===== src/rtl/div_pkg.sv =====
// rtl/div_pkg.sv - shared types and constants for the sequential divider controller
//
// Purpose : FSM state encoding, default datapath width and the fixed result
//           constants used by div_seq_ctrl and div_sign_fix.
// Ports   : none (package).
package div_pkg;

  // Width of the combinational non-restoring divider array.
  localparam int DIV_WIDTH = 16;

  // Width of the settle counter; SETTLE_CYCLES is limited to 1..15.
  localparam int DIV_CNT_W = 4;

  // Quotient reported on divide-by-zero (all ones).
  localparam logic [DIV_WIDTH-1:0] DIV_DBZ_QUO = '1;

  // Most negative signed value; the only dividend whose signed quotient can
  // overflow (when divided by -1).
  localparam logic [DIV_WIDTH-1:0] DIV_SMIN = {1'b1, {(DIV_WIDTH-1){1'b0}}};

  // All-ones divisor, i.e. -1 when the operands are signed.
  localparam logic [DIV_WIDTH-1:0] DIV_NEG_ONE = '1;

  // Controller states.
  typedef enum logic [1:0] {
    ST_IDLE   = 2'd0,
    ST_SETTLE = 2'd1,
    ST_DONE   = 2'd2
  } div_state_e;

endpackage


===== src/rtl/div_sign_fix.sv =====
// rtl/div_sign_fix.sv - conditional two's-complement negate
//
// Purpose : y = neg ? -a : a, WIDTH-bit two's complement with the carry out
//           discarded. Used both to turn signed operands into magnitudes and
//           to put the sign back onto the unsigned divider results.
// Ports   :
//   neg  in  1      negate when 1
//   a    in  WIDTH  operand
//   y    out WIDTH  result
module div_sign_fix
  import div_pkg::*;
#(
  parameter int WIDTH = DIV_WIDTH
) (
  input  logic             neg,
  input  logic [WIDTH-1:0] a,
  output logic [WIDTH-1:0] y
);

  logic [WIDTH-1:0] one;
  logic [WIDTH-1:0] negated;

  assign one     = {{(WIDTH-1){1'b0}}, 1'b1};
  assign negated = (~a) + one;
  assign y       = neg ? negated : a;

endmodule


===== src/rtl/div_seq_ctrl.sv =====
// rtl/div_seq_ctrl.sv - issue/retire controller around the combinational array divider
//
// Purpose : Accepts signed/unsigned divide requests, feeds operand magnitudes
//           to the ripple divider array from registers, waits SETTLE_CYCLES
//           for the array to resolve, then captures and sign-corrects the
//           quotient/remainder. Divide-by-zero and signed MIN/-1 are resolved
//           on accept without touching the divider.
// Config  : define DIV_SMALL_SHORTCUT_EN to also retire |dividend| < |divisor|
//           requests on accept (quotient 0, remainder = dividend).
// Ports   :
//   clk           in  1      clock
//   rst_n         in  1      asynchronous active-low reset
//   req_valid     in  1      request present
//   req_ready     out 1      controller idle, can accept
//   req_dividend  in  WIDTH  dividend
//   req_divisor   in  WIDTH  divisor
//   req_signed    in  1      1 = two's-complement operands
//   div_q_o       out WIDTH  dividend magnitude to divider Q input
//   div_m_o       out WIDTH  divisor magnitude to divider M input
//   div_quo_i     in  WIDTH  divider quotient (unsigned)
//   div_rem_i     in  WIDTH  divider remainder (unsigned, corrected)
//   rsp_valid     out 1      result present
//   rsp_ready     in  1      consumer accepts result
//   rsp_quo       out WIDTH  final quotient
//   rsp_rem       out WIDTH  final remainder
//   rsp_dbz       out 1      divide-by-zero flag
module div_seq_ctrl
  import div_pkg::*;
#(
  parameter int WIDTH         = DIV_WIDTH,
  parameter int SETTLE_CYCLES = 4
) (
  input  logic             clk,
  input  logic             rst_n,
  input  logic             req_valid,
  output logic             req_ready,
  input  logic [WIDTH-1:0] req_dividend,
  input  logic [WIDTH-1:0] req_divisor,
  input  logic             req_signed,
  output logic [WIDTH-1:0] div_q_o,
  output logic [WIDTH-1:0] div_m_o,
  input  logic [WIDTH-1:0] div_quo_i,
  input  logic [WIDTH-1:0] div_rem_i,
  output logic             rsp_valid,
  input  logic             rsp_ready,
  output logic [WIDTH-1:0] rsp_quo,
  output logic [WIDTH-1:0] rsp_rem,
  output logic             rsp_dbz
);

  localparam logic [DIV_CNT_W-1:0] CNT_LOAD = DIV_CNT_W'(SETTLE_CYCLES - 1);

  div_state_e           state;
  logic [DIV_CNT_W-1:0] cnt;
  logic                 sign_q;   // result remainder takes the dividend's sign
  logic                 sign_r;   // quotient is negative when operand signs differ

  logic                 dvd_neg;
  logic                 dvs_neg;
  logic [WIDTH-1:0]     dvd_mag;
  logic [WIDTH-1:0]     dvs_mag;
  logic [WIDTH-1:0]     quo_fix;
  logic [WIDTH-1:0]     rem_fix;

  logic                 is_dbz;
  logic                 is_ovf;
  logic                 accept;

  assign dvd_neg = req_signed & req_dividend[WIDTH-1];
  assign dvs_neg = req_signed & req_divisor[WIDTH-1];

  // Operand magnitudes presented to the divider. For the signed minimum the
  // negation wraps back to itself, which is the correct unsigned magnitude.
  div_sign_fix #(.WIDTH(WIDTH)) u_dvd_mag (
    .neg (dvd_neg),
    .a   (req_dividend),
    .y   (dvd_mag)
  );

  div_sign_fix #(.WIDTH(WIDTH)) u_dvs_mag (
    .neg (dvs_neg),
    .a   (req_divisor),
    .y   (dvs_mag)
  );

  // Sign restoration of the unsigned divider outputs.
  div_sign_fix #(.WIDTH(WIDTH)) u_quo_fix (
    .neg (sign_r),
    .a   (div_quo_i),
    .y   (quo_fix)
  );

  div_sign_fix #(.WIDTH(WIDTH)) u_rem_fix (
    .neg (sign_q),
    .a   (div_rem_i),
    .y   (rem_fix)
  );

  assign is_dbz = (req_divisor == '0);
  assign is_ovf = req_signed && (req_dividend == DIV_SMIN) && (req_divisor == DIV_NEG_ONE);
  assign accept = (state == ST_IDLE) && req_valid;

  assign req_ready = (state == ST_IDLE);
  assign rsp_valid = (state == ST_DONE);

  always_ff @(posedge clk or negedge rst_n) begin
    if (!rst_n) begin
      state   <= ST_IDLE;
      cnt     <= '0;
      sign_q  <= 1'b0;
      sign_r  <= 1'b0;
      div_q_o <= '0;
      div_m_o <= '0;
      rsp_quo <= '0;
      rsp_rem <= '0;
      rsp_dbz <= 1'b0;
    end else begin
      case (state)
        ST_IDLE: begin
          if (accept) begin
            sign_q <= dvd_neg;
            sign_r <= dvd_neg ^ dvs_neg;
            if (is_dbz) begin
              rsp_quo <= DIV_DBZ_QUO;
              rsp_rem <= req_dividend;
              rsp_dbz <= 1'b1;
              state   <= ST_DONE;
            end else if (is_ovf) begin
              // MIN / -1 has no representable positive quotient; the wrapped
              // value MIN is returned with a zero remainder.
              rsp_quo <= DIV_SMIN;
              rsp_rem <= '0;
              rsp_dbz <= 1'b0;
              state   <= ST_DONE;
`ifdef DIV_SMALL_SHORTCUT_EN
            end else if (dvd_mag < dvs_mag) begin
              // Quotient is trivially zero and the remainder is the dividend
              // itself, sign included; no need to wait on the array.
              rsp_quo <= '0;
              rsp_rem <= req_dividend;
              rsp_dbz <= 1'b0;
              state   <= ST_DONE;
`endif
            end else begin
              div_q_o <= dvd_mag;
              div_m_o <= dvs_mag;
              cnt     <= CNT_LOAD;
              state   <= ST_SETTLE;
            end
          end
        end

        ST_SETTLE: begin
          // Capture happens on the cycle after the counter reaches zero, so
          // the divider inputs have been stable for SETTLE_CYCLES full cycles.
          if (cnt == '0) begin
            rsp_quo <= quo_fix;
            rsp_rem <= rem_fix;
            rsp_dbz <= 1'b0;
            state   <= ST_DONE;
          end else begin
            cnt <= cnt - 1'b1;
          end
        end

        ST_DONE: begin
          if (rsp_ready) begin
            state <= ST_IDLE;
          end
        end

        default: begin
          state <= ST_IDLE;
        end
      endcase
    end
  end

endmodule


===== config.mk =====
export PLATFORM = asap7
export DESIGN_NAME = div_seq_ctrl
export DESIGN_NICKNAME = d
export VERILOG_FILES = /design/src/rtl/div_pkg.sv /design/src/rtl/div_sign_fix.sv /design/src/rtl/div_seq_ctrl.sv
export SDC_FILE = /design/constraint.sdc
export NUM_CORES = 1
export LEC_CHECK = 0
export ABC_AREA = 1
export BUFFER_PORTS_ARGS = -buffer_cell BUFx2_ASAP7_75t_R
export CAP_MARGIN = 30
export CORE_MARGIN = 1
export CORE_UTILIZATION = 58
export CORNER = TC
export CTS_BUF_LIST = BUFx8_ASAP7_75t_R
export DETAILED_ROUTE_END_ITERATION = 8
export PLACE_DENSITY = 0.85
export RECOVER_POWER = 50
export SYNTH_ARGS = -nofsm -noshare
export SYNTH_HDL_FRONTEND = slang
export SYNTH_SLANG_ARGS = --single-unit

===== constraint.sdc =====
# times in ps, capacitances in fF
create_clock -name clk -period 330 [get_ports clk]
set_input_delay 66 -clock clk [delete_from_list [all_inputs] [get_ports clk]]
set_output_delay 66 -clock clk [all_outputs]
set_load 3 [all_outputs]

Word level (Yosys, flattened, before mapping):

Cells that the tools add are included.

* flip-flop bits (word level): 73
* input bits: 69
* output and inout port bits: 67
* logic and storage cells: 76

* add/subtract/negate cells: 5
* equality and inequality tests: 11
* mux-type cells: 30
* bitwise operators: 9
* reductions and logical operators: 12

Operators with widths (number)
* 2-to-1 mux 16 bit: 12
* adder 16 x 1 -> 16 bit (second input constant): 4
* inverter 16 bit: 4
* case mux 16 bit (2 select lines): 2
* == test 16 bit (second input constant): 2
* logical NOT 16 bit: 1
* 2-to-1 mux 4 bit: 4
* 2-to-1 mux 2 bit: 5
* inequality test 2 bit (second input constant): 4
* case mux 4 bit (2 select lines): 1
* AND reduction 4 bit: 2
* case mux 2 bit (3 select lines): 1
* AND reduction 5 bit: 1
* logical NOT 4 bit: 1
* 2-to-1 mux 1 bit: 4
* inequality test 2 x 1 -> 1 bit (second input constant): 2
* subtractor 4 x 1 -> 4 bit (second input constant): 1
* logical AND 1 bit: 3
* inequality test 3 x 1 -> 1 bit (second input constant): 1
* AND reduction 3 bit: 1
* bitwise AND 1 bit: 2
* == test 2 x 1 -> 1 bit (second input constant): 1
* == test 2 bit (second input constant): 1
* logical NOT 2 bit: 1
* 5 further kinds: 6

Logic depth before layout (Yosys ltp):

* depth in word-level cells: 7
* gate-level depth with buffers: 11
* gate-level depth less buffers: 10

Modules after synthesis:

A second synthesis with hierarchy kept.

* cells, all modules: 875
* area, all modules: 101.418 um^2

By module, submodules not included
* div_seq_ctrl: instances 1, cells an instance 539, area each 64.385 um^2, seq. area each 27.673 um^2
* div_sign_fix: instances 4, cells an instance 84, area each 9.258 um^2, seq. area each 0.000 um^2

Worst setup path before layout:

OpenSTA, ideal clock, no wires.

* kind: register to register
* from: register state[1]
* to: register rsp_dbz
* library setup time: 22.8 ps
* data arrival time: 279.6 ps
* data required time: 307.2 ps
* path slack: 27.6 ps
* stages on the path, launching flop included: 10
* buffers on the path: 3
* period minus slack after synthesis: 302.4 ps
* cell sequence: DFFASRHQNx1 -> AND3x1 -> BUFx2 -> AO21x1 -> BUFx2 -> INVx1 -> AOI21x1 -> BUFx6f -> NAND2x1 -> NAND2x1

* longest elaborated chain between the ends: 4
* elaborated cells on any way between the ends: 9
* classes of those cells: 4 x eq/ne; 1 x mux; 4 x reduce/logical

RTL lines
* start, declared: RTL line div_seq_ctrl.sv:53 `div_state_e state;`
* start signal, assigned: RTL line div_seq_ctrl.sv:108 `state <= ST_IDLE;`
* start signal, assigned: RTL line div_seq_ctrl.sv:127 `state <= ST_DONE;`
* start signal, assigned: RTL line div_seq_ctrl.sv:134 `state <= ST_DONE;`
* logical NOT 2 bit: RTL line div_seq_ctrl.sv:101, div_seq_ctrl.sv:118
* logical AND 1 bit: RTL line div_seq_ctrl.sv:101 `assign accept = (state == ST_IDLE) && req_valid;`
* inequality test 2 x 1 -> 1 bit (no source line)
* AND reduction 4 bit (no source line)
* end signal, assigned: RTL line div_seq_ctrl.sv:116 `rsp_dbz <= 1'b0;`
* end signal, assigned: RTL line div_seq_ctrl.sv:126 `rsp_dbz <= 1'b1;`
* end signal, assigned: RTL line div_seq_ctrl.sv:133 `rsp_dbz <= 1'b0;`
* end, declared: RTL line div_seq_ctrl.sv:48 `output logic rsp_dbz`

Parallel ways exist; a longest one is shown, timed or not.
A chain may end at the register's enable or synchronous reset.

Worst setup path after layout:

* from: register cnt[1]
* to: register rsp_quo[7]

* longest elaborated chain between the ends: 3

RTL lines
* start, declared: RTL line div_seq_ctrl.sv:54 `logic [DIV_CNT_W-1:0] cnt;`
* start signal, assigned: RTL line div_seq_ctrl.sv:162 `cnt <= cnt - 1'b1;`
* logical NOT 4 bit: RTL line div_seq_ctrl.sv:156 `if (cnt == '0) begin`
* inequality test 2 bit (no source line)
* AND reduction 4 bit (no source line)
* end signal, assigned: RTL line div_seq_ctrl.sv:157 `rsp_quo <= quo_fix;`
* end, declared: RTL line div_seq_ctrl.sv:46 `output logic [WIDTH-1:0] rsp_quo,`

Every way passes these cells.

==> results.tsv <==
stage	metric	value	unit
status	status	finished, violations left	
status	violations	max-slew violations	
timing	tightestPinTransition	342.6	ps
critical_path	cpPeakStageDelay	62	ps
placement	numPortBuffers	135	
floorplan	start_util	0.5965	
global_route	grt_pass1_vias	5998	
critical_path	crit_family	simple AND/OR/NAND/NOR gates	
drt	route.m3.wl	752	um
layout	drive_gt1_frac	0.2768	
logic_synthesis	synth.yosys.seq_area_share	0.3228	
critical_path	critical_path_arrival	338	ps
timing	rsz0062_at_grt	false	
critical_path	crit_required	365	ps
global_route	grt.overflow.total	0	
clock_network	cts_tree	built	
logic_synthesis	synthTopCellsByArea	DFFASRHQNx1 32%, NAND2x1 18%, OAI21x1 10%	
floorplan	die_x	14.16	um
timing	slew_headroom	-0.07068	
run	cap_viol_max_count	0	
critical_path	cp_slowest_cell	DFFASRHQNx1	
floorplan	ios	136	
clock_network	cts_made_buffers	9	
placement	finalWeightedCongestion	0.5706	
hold_path	min_path_type	in -> reg	
timing	setup-violations-final	0	
drt	ant_nets	0	
clock_network	h-tree-depth	3	
logic_synthesis	synth_ff_type	DFFASRHQNx1	
drt	drt-total-wl	1646	um
pwr	p_leak	70.75	nW
placement	placed_area	102.0	um^2
layout	final_area	104.0	um^2
critical_path	startpoint_type	register	
logic_synthesis	postSynth.asyncResetShare	1.000	
timing	drv_slew	74	
timing	period_needed	303.2	ps
drt	first_pass_iters	4	
logic_synthesis	syn_area	85.72	um^2
critical_path	crit_path_cell_trace	NAND2x1, NOR2x1, AND2x2, AO21x1, INVx1, AOI21x1, BUFx3, NAND2x1, NAND2x1	
drt	vias	6196	
clock_network	root_buffer	BUFx8	
global_route	grt_max_degree	74	
critical_path	critPathMostFrequentCell	NAND2x1	
critical_path	crit_buf_inv	2	
critical_path	worst-setup-path-type	reg -> reg	
drt	vias_per_cell	6.075	
logic_synthesis	synth.most_common_cell	NAND2x1	
drt	top_layer_used	M5	
clock_network	hold_buffers	0	
clock_network	clkLatencyLatePin	54	ps
floorplan	die_area	200.4	um^2
clock_network	clkSinkCount	73	
critical_path	cp_max_fo	9	
logic_synthesis	synth_top_cell_area_share	0.3228	
logic_synthesis	yosysUniqueCellTypes	26	
clock_network	clock_path_buffers	2	
placement	place_ws	-5.187	ps
floorplan	num_rows	44	
drt	drc	0	
placement	hpwl	1335	um
clock_network	path_clk_slew	16	ps
clock_network	cts_setup_buffers	0	
drt	wl_m2	594	um
drt	routed-wl-m4	206	um
global_route	grt_usage	0.1063	
logic_synthesis	synth_cells	701	
timing	layout_setup_ws	26.78	ps
layout	final_util	0.7235	
timing	fin_crit_sh	0.9189	
timing	holdWs	36.89	ps
layout	diodes	0	
timing	finalClockSkew	3.433	ps
timing	max_freq	3298	MHz
logic_synthesis	syn_avg_cell_area	0.1223	um^2
layout	finalNetCount	996	
logic_synthesis	yosysTopAreaCell	DFFASRHQNx1	
logic_synthesis	synth_commonest_cells	180 x NAND2x1, 120 x INVx1, 77 x OAI21x1, 73 x DFFASRHQNx1, 60 x NOR2x1	
pwr	power-per-cell-area	16350	nW/um^2
drt	post_drt_wl_per_cell	1.614	um
pwr	total_power	1.699	mW
logic_synthesis	yosysWarnings	1	
pwr	peakVddDrop	3.927	mV
timing	hold_viol	0	
critical_path	cp-end-kind	register	
global_route	grt_pass1_wl	2732	um
drt	drt-initial-drc-count	163	
floorplan	core_area	143.7	um^2
layout	area_growth	21.30	%
clock_network	cts_resized	0	
logic_synthesis	yosys_register_bits	73	
floorplan	die_height	14.16	um
power by group:
part	total (mW)	internal (mW)	switching (mW)
registers	0.438	0.398	0.0399
clock network	0.199	0.0992	0.100
logic	1.06	0.411	0.651
total	1.70	0.908	0.791
worst min-delay path, cell delays in order:
cell	delay (ps)
BUFx2	13
INVx1	6
AO21x1	19
cell usage in the layout, fill, tap and decap left out, types with 23 or more instances in the layout:
| master | n |
|---|---|
| NAND2x1 | 180 |
| INVx1 | 121 |
| BUFx3 | 24 |
| AO21x1 | 25 |
| AOI21x1 | 29 |
| OAI21x1 | 77 |
| NOR2x1 | 60 |
| TIEHIx1 | 73 |
| DFFASRHQNx1 | 73 |
| XOR2x2 | 23 |
| BUFx2 | 137 |
routing by layer:
metal | GRT usage | vias up
M7 | 0 | -
M4 | 0.04089 | 90
M6 | 0 | 0
M2 | 0.2377 | 3244
M5 | 0.04435 | 0
M1 | - | 2519
M3 | 0.2015 | 343
logic make-up (layout without fill, tap and decap cells):
logic type,after synthesis,count (layout),synth area share
DFF,73,73,0.3228
and+or+nand+nor,297,297,0.3256
buffers and inverters,147,306,0.09389
AOI/OAI and AO/OA,146,146,0.1880
other,1,73,0.0005103
xor gates and xnor gates,37,37,0.06923
path summary, 6_finish.rpt:
check	start	endpoint	slack (ps)	cells after the start
max	cnt[1]$_DFFE_PN0P_	rsp_quo[7]$_DFFE_PN0P_	27	9
min	rsp_ready	state[1]$_DFFE_PN0P_	37	3
max reg2reg	cnt[1]$_DFFE_PN0P_	rsp_quo[7]$_DFFE_PN0P_	27	9
min reg2reg	div_m_o[1]$_DFFE_PN0P_	div_m_o[1]$_DFFE_PN0P_	57	1
max in group asynchronous	rst_n	div_m_o[6]$_DFFE_PN0P_	168	2
min in group asynchronous	rst_n	rsp_quo[10]$_DFFE_PN0P_	88	2
flip-flops by register name (all words and copies together), names as in the netlist:
| signal | count |
|---|---|
| sign_r | 1 |
| rsp_quo | 16 |
| cnt | 4 |
| state | 2 |
| rsp_rem | 16 |
| sign_q | 1 |
| div_q_o | 16 |
| div_m_o | 16 |
| rsp_dbz | 1 |
stage by stage:
step / std cells / TNS (ps)
after floorplan: 773 / 0
after global placement: 1004 / 0
after detailed placement: 1004 / -31.02
after CTS: 1020 / 0
after global routing: 1020 / 0
final: 1020 / 0
cell type report:
cell class | instances | area (um^2)
Timing Repair Buffer | 169 | 13.25
Multi-Input combinational cell | 480 | 49.95
Clock inverter | 7 | 0.4520
Fill cell | 821 | 39.73
Clock buffer | 9 | 1.575
Sequential cell | 73 | 27.67
Tie cell | 73 | 3.193
Tap cell | 88 | 2.566
Inverter | 121 | 5.307
Note: power is estimated with default switching activity, not from simulation.
